==> src/rtl/cache_pkg.sv <==
// Shared definitions for the cache/memory arbiter.
//
// Contents:
//   LINE_BYTES  - bytes per cache line. Fill and writeback commands are
//                 aligned to this size.
//   BEATS       - memory beats per line. A 64-byte line is 8 x 64-bit beats.
//   arb_state_t - states of the arbiter FSM.
//   served_t    - which requester was served most recently. It drives the
//                 round-robin choice.
package cache_pkg;

    localparam int LINE_BYTES = 64;
    localparam int BEATS      = 8;

    typedef enum logic [1:0] {
        IDLE  = 2'd0,
        ISSUE = 2'd1,
        XFER  = 2'd2,
        DONE  = 2'd3
    } arb_state_t;

    typedef enum logic {
        SRV_I = 1'b0,
        SRV_D = 1'b1
    } served_t;

endpackage

==> src/rtl/cache_mem_arbiter.sv <==
// cache_mem_arbiter
// Shares one memory port between the I-cache (line fills only) and the
// D-cache (fills and writebacks). Each transaction moves one full line.
// A transaction has four phases: arbitrate, issue a command, move BEATS
// beats, then pulse done.
//
// Ports:
//   clock, reset (asynchronous, active low)
//   icache_req/addr         -> icache_grant, icache_rdata/rvalid, icache_done
//   dcache_req/we/addr/wdata -> dcache_grant, dcache_rdata/rvalid,
//                              dcache_wnext, dcache_done
//   mem_req/addr/we, mem_wdata -> memory command and write data
//   mem_ack, mem_rdata/rvalid, mem_wready <- memory responses
module cache_mem_arbiter
    import cache_pkg::*;
#(
    parameter int ADDR_WIDTH = 64,
    parameter int DATA_WIDTH = 64,
    parameter int BEATS      = cache_pkg::BEATS
) (
    input  logic                  clock,
    input  logic                  reset,

    input  logic                  icache_req,
    input  logic [ADDR_WIDTH-1:0] icache_addr,
    output logic                  icache_grant,
    output logic [DATA_WIDTH-1:0] icache_rdata,
    output logic                  icache_rvalid,
    output logic                  icache_done,

    input  logic                  dcache_req,
    input  logic                  dcache_we,
    input  logic [ADDR_WIDTH-1:0] dcache_addr,
    input  logic [DATA_WIDTH-1:0] dcache_wdata,
    output logic                  dcache_grant,
    output logic [DATA_WIDTH-1:0] dcache_rdata,
    output logic                  dcache_rvalid,
    output logic                  dcache_wnext,
    output logic                  dcache_done,

    output logic                  mem_req,
    output logic [ADDR_WIDTH-1:0] mem_addr,
    output logic                  mem_we,
    input  logic                  mem_ack,
    input  logic [DATA_WIDTH-1:0] mem_rdata,
    input  logic                  mem_rvalid,
    output logic [DATA_WIDTH-1:0] mem_wdata,
    input  logic                  mem_wready
);

    localparam int CNT_W = (BEATS > 1) ? $clog2(BEATS) : 1;
    localparam logic [CNT_W-1:0] LAST_BEAT = CNT_W'(BEATS - 1);
    // Clears the byte-within-line offset so commands always address a whole line.
    localparam logic [ADDR_WIDTH-1:0] LINE_MASK = ~ADDR_WIDTH'(LINE_BYTES - 1);

    arb_state_t            state,       state_next;
    logic                  grant_i_q,   grant_i_next;
    logic                  grant_d_q,   grant_d_next;
    logic                  mem_req_q,   mem_req_next;
    logic [ADDR_WIDTH-1:0] mem_addr_q,  mem_addr_next;
    logic                  mem_we_q,    mem_we_next;
    logic [CNT_W-1:0]      beat_cnt,    beat_cnt_next;
    served_t               last_served, last_served_next;

    logic pick_i;
    logic pick_d;
    logic xfer_read;
    logic xfer_write;
    logic beat_accept;

    // Round-robin arbitration. A lone request always wins. When both
    // requests are present, the requester that was not served last wins.
    assign pick_i = icache_req && (!dcache_req || (last_served == SRV_D));
    assign pick_d = dcache_req && !pick_i;

    // Data only moves in XFER. The transfer direction comes from the
    // command that was latched when the transaction started.
    assign xfer_read   = (state == XFER) && !mem_we_q;
    assign xfer_write  = (state == XFER) &&  mem_we_q;
    assign beat_accept = (xfer_read && mem_rvalid) || (xfer_write && mem_wready);

    // State register. Reset lands in IDLE with every registered output low.
    // Last-served resets to D so that the I-cache wins the first contention.
    always_ff @(posedge clock or negedge reset) begin
        if (!reset) begin
            state       <= IDLE;
            grant_i_q   <= 1'b0;
            grant_d_q   <= 1'b0;
            mem_req_q   <= 1'b0;
            mem_addr_q  <= '0;
            mem_we_q    <= 1'b0;
            beat_cnt    <= '0;
            last_served <= SRV_D;
        end else begin
            state       <= state_next;
            grant_i_q   <= grant_i_next;
            grant_d_q   <= grant_d_next;
            mem_req_q   <= mem_req_next;
            mem_addr_q  <= mem_addr_next;
            mem_we_q    <= mem_we_next;
            beat_cnt    <= beat_cnt_next;
            last_served <= last_served_next;
        end
    end

    // Next-state logic.
    // Once a grant is made, the transaction runs to completion. While it
    // runs, new or dropped requests are ignored. Memory beat signals only
    // count while the FSM is in XFER.
    always_comb begin
        state_next       = state;
        grant_i_next     = grant_i_q;
        grant_d_next     = grant_d_q;
        mem_req_next     = mem_req_q;
        mem_addr_next    = mem_addr_q;
        mem_we_next      = mem_we_q;
        beat_cnt_next    = beat_cnt;
        last_served_next = last_served;

        case (state)
            IDLE: begin
                if (pick_i || pick_d) begin
                    state_next    = ISSUE;
                    grant_i_next  = pick_i;
                    grant_d_next  = pick_d;
                    mem_req_next  = 1'b1;
                    mem_addr_next = (pick_i ? icache_addr : dcache_addr) & LINE_MASK;
                    mem_we_next   = pick_d && dcache_we;
                end
            end
            ISSUE: begin
                if (mem_ack) begin
                    state_next   = XFER;
                    mem_req_next = 1'b0;
                end
            end
            XFER: begin
                if (beat_accept) begin
                    if (beat_cnt == LAST_BEAT) begin
                        beat_cnt_next = '0;
                        state_next    = DONE;
                    end else begin
                        beat_cnt_next = beat_cnt + CNT_W'(1);
                    end
                end
            end
            DONE: begin
                state_next       = IDLE;
                grant_i_next     = 1'b0;
                grant_d_next     = 1'b0;
                mem_addr_next    = '0;
                mem_we_next      = 1'b0;
                last_served_next = grant_i_q ? SRV_I : SRV_D;
            end
            default: begin
                state_next = IDLE;
            end
        endcase
    end

    assign icache_grant = grant_i_q;
    assign dcache_grant = grant_d_q;
    assign mem_req      = mem_req_q;
    assign mem_addr     = mem_addr_q;
    assign mem_we       = mem_we_q;

    // Read data passes combinationally, and only to the granted cache.
    // The other cache sees zeros.
    assign icache_rvalid = xfer_read && grant_i_q && mem_rvalid;
    assign icache_rdata  = (xfer_read && grant_i_q) ? mem_rdata : '0;
    assign dcache_rvalid = xfer_read && grant_d_q && mem_rvalid;
    assign dcache_rdata  = (xfer_read && grant_d_q) ? mem_rdata : '0;

    // Write data comes straight from the D-cache. wnext tells the D-cache
    // that memory took the current beat, so it can present the next one.
    assign mem_wdata    = xfer_write ? dcache_wdata : '0;
    assign dcache_wnext = xfer_write && grant_d_q && mem_wready;

    assign icache_done = (state == DONE) && grant_i_q;
    assign dcache_done = (state == DONE) && grant_d_q;

endmodule

==> config.mk <==
export PLATFORM = ihp-sg13g2
export DESIGN_NAME = cache_mem_arbiter
export DESIGN_NICKNAME = d
export VERILOG_FILES = /design/src/rtl/cache_pkg.sv /design/src/rtl/cache_mem_arbiter.sv
export SDC_FILE = /design/constraint.sdc
export NUM_CORES = 1
export LEC_CHECK = 0
export ABC_CLOCK_PERIOD_IN_PS = 1400
export CORE_AREA = 18 18 164 167
export DETAILED_ROUTE_END_ITERATION = 8
export DIE_AREA = 0 0 182 185
export DONT_BUFFER_PORTS = 1
export GPL_ROUTABILITY_DRIVEN = 0
export PLACE_DENSITY_LB_ADDON = 0.05
export SYNTH_ARGS = -nofsm -noshare
export SYNTH_HDL_FRONTEND = slang
export SYNTH_SLANG_ARGS = --single-unit
==> constraint.sdc <==
create_clock -name clock -period 1.4 [get_ports clock]
set_input_delay 0.21 -clock clock [delete_from_list [all_inputs] [get_ports clock]]
set_output_delay 0.21 -clock clock [all_outputs]
set_load 0.05 [all_outputs]
# --- After elaboration in Yosys (flattened, before gate mapping) ---
# Index checks and enable logic that the tools add are counted.
totals:
  reg_bits: 74
  out_inout_bits: 265
  input_bits: 264
op_classes:
  n_reduce_logical: 28
  n_addsub: 1
  muxes: 22
  n_eq_ne: 8
ops:
  columns: ["operator", "count"]
  rows:
  - ["64-bit 2-to-1 mux", 5]
  - ["64-bit one-hot mux with 2 select lines", 1]
  - ["1-bit logical AND", 15]
  - ["2-bit 2-to-1 mux", 4]
  - ["1-bit one-hot mux with 2 select lines", 4]
  - ["2-bit one-hot mux with 4 select lines", 1]
  - ["1-bit 2-to-1 mux", 6]
  - ["2-bit inequality test, second input constant", 3]
  - ["2-bit == test, second input constant", 2]
  - ["2-bit AND reduction", 2]
  - ["4-bit AND reduction", 1]
  - ["2-bit nonzero test", 2]
  - ["3-bit by 1-bit adder with 3-bit output, second input constant", 1]
  - ["3-bit == test, second input constant", 1]
  - ["1-bit zero test", 3]
  - ["1-bit logical OR", 3]
  - ["3-bit 2-to-1 mux", 1]
  - ["3-bit AND reduction", 1]
  - ["2-bit by 1-bit == test with 1-bit output, second input constant", 1]
  - ["2-bit zero test", 1]
  - ["2-bit by 1-bit inequality test with 1-bit output, second input constant", 1]

# --- Longest topological paths before layout ---
# Gate-level depths: netlist (run 1).
logic_depth:
  depth_word: 8
  depth_mapped: 7

# --- Least setup slack after synthesis (run 1) ---
# No wires, ideal clock.
synth_path:
  path_kind: "reg2out"
  from: "register mem_we_q (netlist: mem_we)"
  to: "output port mem_wdata[10]"
  path_stages_with_launch: 6
  setup_slack_ps: 224
  path_buffers: 3
  t_arrival_ps: 966
  path_cell_list: "dfrbpq_1 > and2_1 > buf_2 > buf_8 > buf_8 > and2_1"
synth_between:
  elab_chain_len: 2
synth_lines:
  columns: ["element", "line", "text"]
  rows:
  - ["start, declared", "cache_mem_arbiter.sv:61", "logic mem_we_q, mem_we_next;"]
  - ["start signal, assigned", "cache_mem_arbiter.sv:100", "mem_we_q <= mem_we_next;"]
  - ["1-bit logical AND", "cache_mem_arbiter.sv:79", "assign xfer_write = (state == XFER) && mem_we_q;"]
  - ["64-bit 2-to-1 mux", "cache_mem_arbiter.sv:176", "assign mem_wdata = xfer_write ? dcache_wdata : '0;"]
  - ["end, declared", "cache_mem_arbiter.sv:47", "output logic [DATA_WIDTH-1:0] mem_wdata,"]
# Every way passes these cells.

# --- Worst setup path after layout (run 1) ---
layout_path:
  from: "register state[0]"
  to: "output port icache_rdata[57]"
layout_between:
  elab_chain_len: 4
layout_lines:
  columns: ["element", "line", "text"]
  rows:
  - ["start, declared", "cache_mem_arbiter.sv:56", "arb_state_t state, state_next;"]
  - ["start signal, assigned", "cache_mem_arbiter.sv:95", "state <= state_next;"]
  - ["2-bit == test", "cache_mem_arbiter.sv:78", "assign xfer_read = (state == XFER) && !mem_we_q;"]
  - ["1-bit logical AND", "cache_mem_arbiter.sv:78", null]
  - ["1-bit logical AND", "cache_mem_arbiter.sv:170", "assign icache_rdata = (xfer_read && grant_i_q) ? mem_rdata : '0;"]
  - ["64-bit 2-to-1 mux", "cache_mem_arbiter.sv:170", null]
  - ["end, declared", "cache_mem_arbiter.sv:27", "output logic [DATA_WIDTH-1:0] icache_rdata,"]
# Every way passes these cells.

==> results of run 1 <==
[cell type report]
type                            instances  share of cell area, %
Timing Repair Buffer                  319                   38.6
Multi-Input combinational cell        525                   33.9
Sequential cell                        68                   21.7
Clock buffer                           17                   4.87
Clock inverter                         12                  0.424
Inverter                                8                  0.295
Tie cell                                6                  0.283
[cells in the final DEF (no fill, tap or decap)]
| cell | synthesis | layout |
|---|---|---|
| buf_16 | 0 | 19 |
| nor2b_2 | 1 | 1 |
| nand2b_2 | 0 | 1 |
| nor2_2 | 0 | 1 |
| buf_8 | 23 | 213 |
| xnor2_1 | 3 | 3 |
| nand2_2 | 0 | 1 |
| nor2_1 | 3 | 2 |
| and2_2 | 0 | 30 |
| or2_1 | 2 | 2 |
| a221oi_1 | 58 | 58 |
| a21o_1 | 1 | 1 |
| dfrbpq_2 | 0 | 2 |
| buf_4 | 7 | 3 |
| o21ai_1 | 63 | 63 |
| mux2_1 | 3 | 3 |
| tielo | 1 | 6 |
| nand2_1 | 63 | 62 |
| nand4_1 | 1 | 1 |
| inv_1 | 7 | 19 |
| buf_2 | 17 | 17 |
| and2_1 | 254 | 224 |
| a21oi_1 | 4 | 4 |
| nor2b_1 | 1 | 1 |
| nand2b_1 | 3 | 2 |
| dfrbpq_1 | 68 | 66 |
| and3_1 | 3 | 1 |
| a22oi_1 | 59 | 59 |
| buf_1 | 43 | 84 |
| and3_2 | 0 | 2 |
| nor3_2 | 2 | 2 |
| nand3_1 | 1 | 1 |
| inv_2 | 1 | 1 |
[synthesized netlist by cell type (all sizes together)]
cell type,instances
a221oi,58
or2,2
a22oi,59
nand2b,3
buf,90
nor2,3
tielo,1
nor2b,2
nand4,1
nor3,2
and3,3
xnor2,3
a21o,1
mux2,3
a21oi,4
inv,8
nand3,1
and2,254
dfrbpq,68
o21ai,63
nand2,63
[metrics by stage]
stage	hold WS [ns]	TNS, ns	cell area, um^2
finish	0.0187	-0.813	15400
CTS	0.0118	-5.39	15100
floorplan	0.260	0	9670
global route	0.00447	-8.28	15400
global placement	0.273	0	13700
detailed placement	0.282	0	13700
[path summary, 6_finish.rpt]
check | startpoint | end | slack [ns]
setup / recovery | state[0] | icache_rdata[57] | -0.04
hold / removal | reset | mem_addr[38] | 0.02
setup reg to reg | state[0] | mem_addr[39] | 0.14
hold reg to reg | beat_cnt[0] | beat_cnt[0] | 0.29
max in group asynchronous | reset | mem_addr[59] | 1.34
min in group clock | dcache_addr[27] | mem_addr[27] | 0.03
[logic make-up (layout without fill, tap and decap cells)]
kind of cell,count (synthesis),count (layout)
compound gates,185,185
mux,3,3
xor+xnor,3,3
flops,68,68
buf+inv,98,356
simple gates,334,334
other cells,1,6
[state kept, by name (all words and copies together) (netlist names)]
register,flops
last_served,1
mem_req,1
state,2
icache_grant,1
dcache_grant,1
beat_cnt,3
mem_addr,58
mem_we,1
[layer usage]
layer   wire (um)  global-route usage [%]  share of wire, %
Metal2      20200                    38.2                48
Metal3      20300                    27.0                48
Metal4       1730                   0.670               4.1
Metal5          4                       0            0.0095
[timing repair]
action	in CTS	in global routing
pin swaps	87	77
setup endpoints to repair	185	180
setup buffers	14	4
gates resized for setup	80	45
[where the power goes]
group / switching (uW) / internal (uW)
combinational: 2810 / 2310
sequential: 1950 / 4040
clock: 697 / 1730
==> summary.txt, run 1 <==
Die
  – # rows: 39
  – Ports: 529
  – Num tapcells: 0
  – Die span in x: 182 um
  – Initial Util: 45.0%
  – Die height: 185 um
  – Core area: 21400 um^2
  – Die Area: 33700 um^2

Synth
  – Post-synth design cell area: 9640 um^2
  – Unique masters post-synth: 26
  – Main combinational cell family by area after synthesis: simple AND/OR/NAND/NOR gates
  – Area fraction in compound gates after synthesis: 21.8%
  – FF+latch count, synth: 68
  – Register area share after synthesis: 34.6%
  – Post-Syn Instances: 692
  – Multiplexer share of the synthesized area: 0.565%
  – Top cells by area, synth: dfrbpq_1 35%, and2_1 24%, a221oi_1 8.7%
  – Syn. warnings: 1
  – XOR/XNOR share of the synthesized area: 0.452%
  – Area leader, netlist: dfrbpq_1
  – Mapped Avg Cell Area: 13.9 um^2
  – Top cell type's share of synthesized area: 34.6%
  – Simple-gate share of the synthesized area: 30.5%

Clock network
  – Hold Buf Count CTS: 0
  – Max Buffers Root-to-Sink: 2
  – # clock sinks: 68
  – Root Buffer Master: buf_8
  – Clock slew at reported path FFs: 0.03 ns
  – Clock Latency Late Sink: 0.30 ns
  – H-tree levels: 4
  – CTS Buf Count: 17
  – TritonCTS clock tree: done

Placed design
  – IO Port Bufs: 0
  – DP Cell Count: 910
  – Place WS: 0.0625 ns
  – DP HPWL: 36800 um

Power and ir drop
  – Leakage: 0.602 uW
  – Pwr Total: 13500 uW
  – Worst vdd ir: 17.5 mV
  – PwrDens: 880 nW/um^2

Finish
  – Share of cells above drive strength 1: 30.7%
  – Fin util: 71.8%
  – Syn-to-layout area delta: 59.7%
  – Fill cells: 927
  – Diodes inserted: 0
  – Sequential cell area: 3330 um^2
  – Nets: 1209
  – Fin cells: 955
  – Area of the multi-input gates: 5210 um^2

STA
  – Final WS setup: -0.0434 ns
  – Slew @ Worst Pin: 0.331 ns
  – Final Max Tran Viols: 0
  – Max_slew headroom: 86.8%
  – Tcrit/Tclk final: 103%
  – RSZ-0062 raised after global routing: true
  – Clk_skew: 0.00757 ns
  – F_max: 0.693 GHz
  – Minimum clock period: 1.44 ns
  – Max-fanout violation count: 1
  – Final hold violations: 0
  – Setup violators final: 51

Global routing
  – Number of global-route vias before repair: 5899
  – Initial antenna violation count: 0
  – Overflow after GRT: 0
  – First-pass GRT wire length: 57200 um
  – Largest net degree at the start of global routing: 69
  – Total track usage: 16.1%

Detailed routing
  – DR iter-0 viols: 533
  – Wire length per cell: 44.2 um
  – 1st-pass router iterations: 4
  – Routed Antenna Nets: 0
  – Final WL: 42200 um
  – Drt drc: 0
  – Drt via density: 6.70
  – Via count: 6396

Run status
  – Failing checks: fanout limit, setup timing
  – Status: finished, violations left

Worst setup path
  – Worst path depth: 6
  – Crit path kind: reg -> out
  – Crit path largest cell delay: 0.18 ns
  – CP Max Fanout: 8
  – Critical Path, Cell by Cell: nand2b_2 > nor3_2 > buf_2 > buf_8 > and2_2 > buf_8
  – Buf/Inv on CP: 3
  – Worst EP required: 1.19 ns
  – R2R cell count: 7
  – CP max-delay cell: dfrbpq_2
  – CP most frequent cell: buf_8
  – CP Launch Type: flop
  – Critical path capture point type: output pin
  – Crit-path leading delay family: simple AND/OR/NAND/NOR gates
  – Worst Path Arrival: 1.23 ns

Job
  – Max Cap Viol: 0

Min path
  – Worst min-delay path class: in -> async
(Power assumes the default switching activity.)
==> run 2: changes to the inputs <==
--- a/config.mk
+++ b/config.mk
@@ -11,7 +11,8 @@
 export DIE_AREA = 0 0 182 185
 export DONT_BUFFER_PORTS = 1
 export GPL_ROUTABILITY_DRIVEN = 0
-export PLACE_DENSITY_LB_ADDON = 0.05
+export MAX_ROUTING_LAYER = Metal4
+export PLACE_DENSITY = 0.68
 export SYNTH_ARGS = -nofsm -noshare
 export SYNTH_HDL_FRONTEND = slang
 export SYNTH_SLANG_ARGS = --single-unit
==> summary.txt, run 2 (synthesis results as in run 1) <==
Run status
  – Status: finished, violations left
  – Failing checks: fanout limit, setup timing

STA
  – Tcrit/Tclk final: 107% (+4.3 points)
  – Max-fanout violation count: 2 (+1)
  – Max_slew headroom: 71.8% (-15 points)
  – Final Max Tran Viols: 0 (unchanged)
  – Final hold violations: 0 (unchanged)
  – Setup violators final: 177 (+250%)
  – Final setup TNS: -9.93 ns (-9.11 ns)
  – Slew @ Worst Pin: 0.706 ns (+0.375 ns)
  – Final WS setup: -0.104 ns (-0.0608 ns)
  – F_max: 0.665 GHz (-4.0%)
  – RSZ-0062 raised after global routing: true
  – Minimum clock period: 1.50 ns (+0.0608 ns)
  – Clk_skew: 0.0179 ns (+0.0104 ns)

Placed design
  – DP HPWL: 37600 um (+2.1%)
  – DP Cell Count: 919 (+0.99%)
  – Place WS: 0.0528 ns (-0.00978 ns)
  – IO Port Bufs: 0 (unchanged)

Power and ir drop
  – Worst vdd ir: 28.9 mV (+65%)
  – Psw: 5740 uW (+5.1%)
  – Sw Ratio: 41.0% (+0.65 points)
  – Combinational power share: 39.7% (+1.9 points)
  – Cell-internal power: 8270 uW (+2.3%)
  – Clock share of power: 17.4% (-0.5 points)
  – Leakage: 0.598 uW (-0.79%)
  – Flop pwr share: 42.9% (-1.4 points)
  – PwrDens: 862 nW/um^2 (-2.1%)

Worst setup path
  – CP Max Fanout: 7 (-1)
  – CP Launch Type: flop
  – Worst Path Arrival: 1.29 ns (+0.06 ns)
  – Worst EP required: 1.19 ns (about the same)
  – Critical path capture point type: output pin
  – Crit path kind: reg -> out

Clock network
  – Max Buffers Root-to-Sink: 2 (unchanged)
  – Clock slew at reported path FFs: 0.03 ns (about the same)
  – Root Buffer Master: buf_8
  – # clock sinks: 68 (unchanged)
  – TritonCTS clock tree: done
  – Clock Latency Late Sink: 0.30 ns (about the same)
  – CTS Buf Count: 17 (unchanged)
  – H-tree levels: 4 (unchanged)

Die
  – Die height: 185 um (unchanged)
  – Die Area: 33700 um^2 (unchanged)
  – Initial Util: 45.0% (unchanged)
  – Num tapcells: 0 (unchanged)
  – Ports: 529 (unchanged)
  – Die span in x: 182 um (unchanged)
  – Core area: 21400 um^2 (unchanged)
  – # rows: 39 (unchanged)

Finish
  – Area of the multi-input gates: 5310 um^2 (+1.8%)
  – Syn-to-layout area delta: 68.6%
  – Largest register FFs: 58 (unchanged)
  – Most common cell after layout, fill and taps aside: buf_8
  – Nets: 1238 (+2.4%)
  – Diodes inserted: 0 (unchanged)
  – Share of cells above drive strength 1: 35.9% (+5.2 points)
  – Fin cells: 984 (+3.0%)
  – Most frequent cells in the layout: 211 x buf_8, 173 x and2_1, 81 x and2_2
  – Fill cells: 753 (-19%)
  – Sequential cell area: 3330 um^2 (about the same)

Detailed routing
  – Drt drc: 0 (unchanged)
  – Routed Antenna Nets: 0 (unchanged)
  – 1st-pass router iterations: 6 (+2)
  – DR iter-0 viols: 944 (+77%)
  – Via count: 7472 (+17%)
  – Wire length per cell: 49.9 um (+13%)
  – Drt via density: 7.59 (+13%)
  – Final WL: 49100 um (+16%)

Global routing
  – First-pass GRT wire length: 62000 um (+8.4%)
  – Overflow after GRT: 0 (unchanged)
  – Total track usage: 24.2% (+8.1 points)
  – Largest net degree at the start of global routing: 69 (unchanged)
  – Initial antenna violation count: 0 (unchanged)
  – Number of global-route vias before repair: 6373 (+8.0%)

Min path
  – Worst min-delay path class: in -> async

Job
  – Max Cap Viol: 0 (unchanged)
## run 2: critical path, cell delays in order (launching register included)
cell,delay (ns)
dfrbpq_1,0.19
nand2b_2,0.14
nor3_2,0.11
buf_2,0.13
buf_8,0.10
buf_8,0.08
and2_1,0.12
buf_8,0.11
## run 2: path summary, 6_finish.rpt
path	start	endpoint	slack (ns)	cells past startpoint
max in group asynchronous	reset	mem_addr[45]	0.34	1
setup reg to reg	state[1]	mem_addr[12]	0.16	6
hold / removal	reset	beat_cnt[2]	0.02	0
hold reg to reg	beat_cnt[2]	beat_cnt[2]	0.29	1
setup / recovery	state[0]	icache_rdata[58]	-0.10	7
min in group clock	dcache_addr[19]	mem_addr[19]	0.02	2
## run 2: layer usage
layer	share of wire (%)	global-route usage, %	vias to the layer above	wire length, um
Metal4	11	2.68	0	5540
Metal5	0	-	-	0
Metal1	-	-	3011	-
Metal2	45	42.3	3716	22300
Metal3	43	26.7	745	21300
## run 2: timing repair
item                                    in CTS  in global routing
hold buffers                                 0                 27
setup buffers                               10                  4
pin swaps                                  135                 48
hold endpoints to repair                     0                 51
resized for setup                           83                 91
endpoints found under the setup margin     178                204
## run 2: power by group through the flow
stage               combinational, uW  sequential [uW]  clock (uW)
floorplan                        3120             5780           0
global placement                 4620             6010           0
detailed placement               4820             6010           0
CTS                              5110             6020        2460
global route                     5800             6100        2560
finish                           5550             6010        2440
## run 2: metrics by stage
step                      power (uW)  instance area [um^2]  hold slack, ns  util, %
after detailed placement       10800                 14000           0.282     65.5
after global routing           14500                 16300         -0.0265     75.8
after floorplan                 8900                  9670           0.260        -
after CTS                      13600                 15400         0.00640     72.0
final                          14000                 16300          0.0168     75.8
after global placement         10600                 14000           0.274     65.5
## run 2: final cells by class
type,count,share of cell area (%)
Clock buffer,17,4.61
Clock inverter,12,0.402
Timing Repair Buffer,348,41.3
Sequential cell,68,20.5
Tie cell,6,0.268
Multi-Input combinational cell,525,32.7
Inverter,8,0.279
==> run 3: changes to the inputs <==
--- a/config.mk
+++ b/config.mk
@@ -11,6 +11,7 @@
 export DIE_AREA = 0 0 182 185
 export DONT_BUFFER_PORTS = 1
 export GPL_ROUTABILITY_DRIVEN = 0
+export GPL_TIMING_DRIVEN = 0
 export MAX_ROUTING_LAYER = Metal4
 export PLACE_DENSITY = 0.68
 export SYNTH_ARGS = -nofsm -noshare
==> summary.txt, run 3 (synthesis results as in run 1) <==
Finish
  – Most common cell after layout, fill and taps aside: and2_2
  – Diodes inserted: 0 (unchanged)
  – Sequential cell area: 3340 um^2 (+0.22%)
  – Nets: 1087 (-12%)
  – Syn-to-layout area delta: 34.7%
  – Most frequent cells in the layout: 192 x and2_2, 103 x buf_1, 63 x nand2_1, 63 x o21ai_1, 63 x dfrbpq_1
  – Fill cells: 1084 (+44%)
  – Final Cell Area: 13000 um^2 (-20%)
  – Largest register FFs: 58 (unchanged)
  – Share of cells above drive strength 1: 37.8% (+1.9 points)
  – Area of the multi-input gates: 5510 um^2 (+3.8%)
  – Fin util: 60.5% (-15 points)

Die
  – Ports: 529 (unchanged)
  – Die Area: 33700 um^2 (unchanged)
  – Core area: 21400 um^2 (unchanged)
  – Die span in x: 182 um (unchanged)
  – Die height: 185 um (unchanged)
  – Initial Util: 45.0% (unchanged)
  – Num tapcells: 0 (unchanged)
  – # rows: 39 (unchanged)

Detailed routing
  – DR iter-0 viols: 650 (-31%)
  – Drt via density: 7.41 (-2.5%)
  – Metal3 WL: 18400 um (-13%)
  – Routed Antenna Nets: 0 (unchanged)
  – Wire length per cell: 49.9 um (about the same)
  – Via count: 6170 (-17%)
  – 1st-pass router iterations: 5 (-1)
  – Drt drc: 0 (unchanged)
  – Metal4 WL post-DR: 3620 um (-35%)
  – Final WL: 41600 um (-15%)
  – DRT Metal2 WL: 19500 um (-13%)

Worst setup path
  – Flop-to-flop setup slack: 0.08 ns (-0.08 ns)
  – Worst Path Arrival: 1.31 ns (+0.02 ns)
  – Worst r2r dst: mem_addr[60]
  – Critical path capture point type: output pin
  – CP Max Fanout: 7 (unchanged)
  – CP Launch Type: flop
  – Reg2reg start: state[0]
  – R2R cell count: 10 (+4)
  – Worst setup path startpoint: state[1]
  – Crit path kind: reg -> out
  – Worst EP required: 1.19 ns (about the same)
  – CP endpoint: mem_wdata[23]

Clock network
  – H-tree levels: 4 (unchanged)
  – CTS Buf Count: 17 (unchanged)
  – Clock Latency Late Sink: 0.30 ns (about the same)
  – # clock sinks: 68 (unchanged)
  – Clock slew at reported path FFs: 0.03 ns (about the same)
  – Max Buffers Root-to-Sink: 2 (unchanged)
  – Root Buffer Master: buf_8
  – TritonCTS clock tree: done

Power and ir drop
  – Leakage: 0.680 uW (+14%)
  – PwrDens: 1040 nW/um^2 (+21%)
  – Worst vdd ir: 16.8 mV (-42%)

STA
  – Final WS setup: -0.116 ns (-0.0122 ns)
  – Slew @ Worst Pin: 0.305 ns (-0.401 ns)
  – Max-fanout violation count: 1 (-1)
  – Final Max Tran Viols: 0 (unchanged)
  – Final hold violations: 0 (unchanged)
  – RSZ-0062 raised after global routing: true
  – Minimum clock period: 1.52 ns (+0.0122 ns)
  – Tcrit/Tclk final: 108% (+0.87 points)
  – Setup violators final: 181 (+2.3%)
  – Max_slew headroom: 87.8% (+16 points)
  – Hold Slack: 0.0164 ns (-0.000384 ns)
  – Clk_skew: 0.0104 ns (-0.00750 ns)
  – F_max: 0.659 GHz (-0.80%)

Job
  – Max Cap Viol: 0 (unchanged)

Global routing
  – Total track usage: 21.5% (-2.7 points)
  – Number of global-route vias before repair: 5761 (-9.6%)
  – Largest net degree at the start of global routing: 69 (unchanged)
  – Overflow after GRT: 0 (unchanged)
  – First-pass GRT wire length: 55300 um (-11%)
  – Initial antenna violation count: 0 (unchanged)

Placed design
  – DP HPWL: 33100 um (-12%)
  – IO Port Bufs: 0 (unchanged)
  – DP Area: 10200 um^2 (-28%)
  – Place WS: -0.417 ns (-0.470 ns)

Run status
  – Failing checks: fanout limit, setup timing
  – Status: finished, violations left

Min path
  – Worst min-delay path class: in -> async
run 3: changes by cell type in the layout (fill, tap and decap cells not counted), moves of 4 or more:
cell and delta:
and2_1 -111, and2_2 +111, buf_1 +26, buf_16 +21, buf_2 +8, buf_8 -185
dfrbpq_1 -4, dfrbpq_2 +4, dlygate4sd3_1 -21
run 3: critical path: stages, from the launching register on:
cell and delay, ns:
dfrbpq_2 0.19, buf_8 0.08, nor2b_2 0.11, and2_2 0.12, buf_8 0.08, buf_16 0.08, buf_16 0.07, buf_2 0.08
and2_2 0.19
run 3: worst min-delay path by stage:
| stage | start | to | slack [ns] | cells past startpoint |
|---|---|---|---|---|
| CTS | dcache_addr[24] | mem_addr[24] | 0.003 | 2 |
| floorplan | beat_cnt[2] | beat_cnt[2] | 0.26 | 1 |
| global placement | beat_cnt[1] | beat_cnt[1] | 0.27 | 1 |
| finish | reset | mem_addr[38] | 0.02 | 0 |
| global route | reset | mem_addr[40] | 0.003 | 0 |
| detailed placement | beat_cnt[2] | beat_cnt[2] | 0.27 | 1 |
run 3: layer usage:
layer,part of all wire (%),GRT usage (%),vias up
Metal2,47,37.6,3031
Metal3,44,23.6,436
Metal4,8.7,2.52,0
Metal5,0,-,-
Metal1,-,-,2703
run 3: report_power, final:
group / internal, uW / switching, uW / total (uW)
Combinational: 2180 / 2770 / 4950
Clock: 1730 / 741 / 2480
Sequential: 4050 / 2060 / 6110
Total: 7970 / 5560 / 13500
run 3: cell type report:
| type | instances | share of cell area (%) |
|---|---|---|
| plain buffers | 83 | 9.91 |
| clock buffers | 17 | 5.77 |
| clock inverters | 12 | 0.503 |
| inverters | 8 | 0.433 |
| multi-input cells | 525 | 42.4 |
| flip-flops and latches | 68 | 25.7 |
| tie cells | 6 | 0.335 |
| repair buffers | 114 | 14.9 |
run 3: stage by stage:
step                power (uW)  TNS (ns)  cells
floorplan                 8900         0    697
global placement          9730         0    697
detailed placement       10100    -37.67    764
CTS                      13100    -19.91    815
global route             14000    -27.10    833
finish                   13500    -10.95    833
run 3: what timing repair did:
item,in CTS,in global routing
cloned,0,0
hold buffers,0,6
setup endpoints to repair,218,219
gates resized for setup,266,61
setup buffers,32,16
pin swaps,189,37
endpoints found under the hold margin,0,6
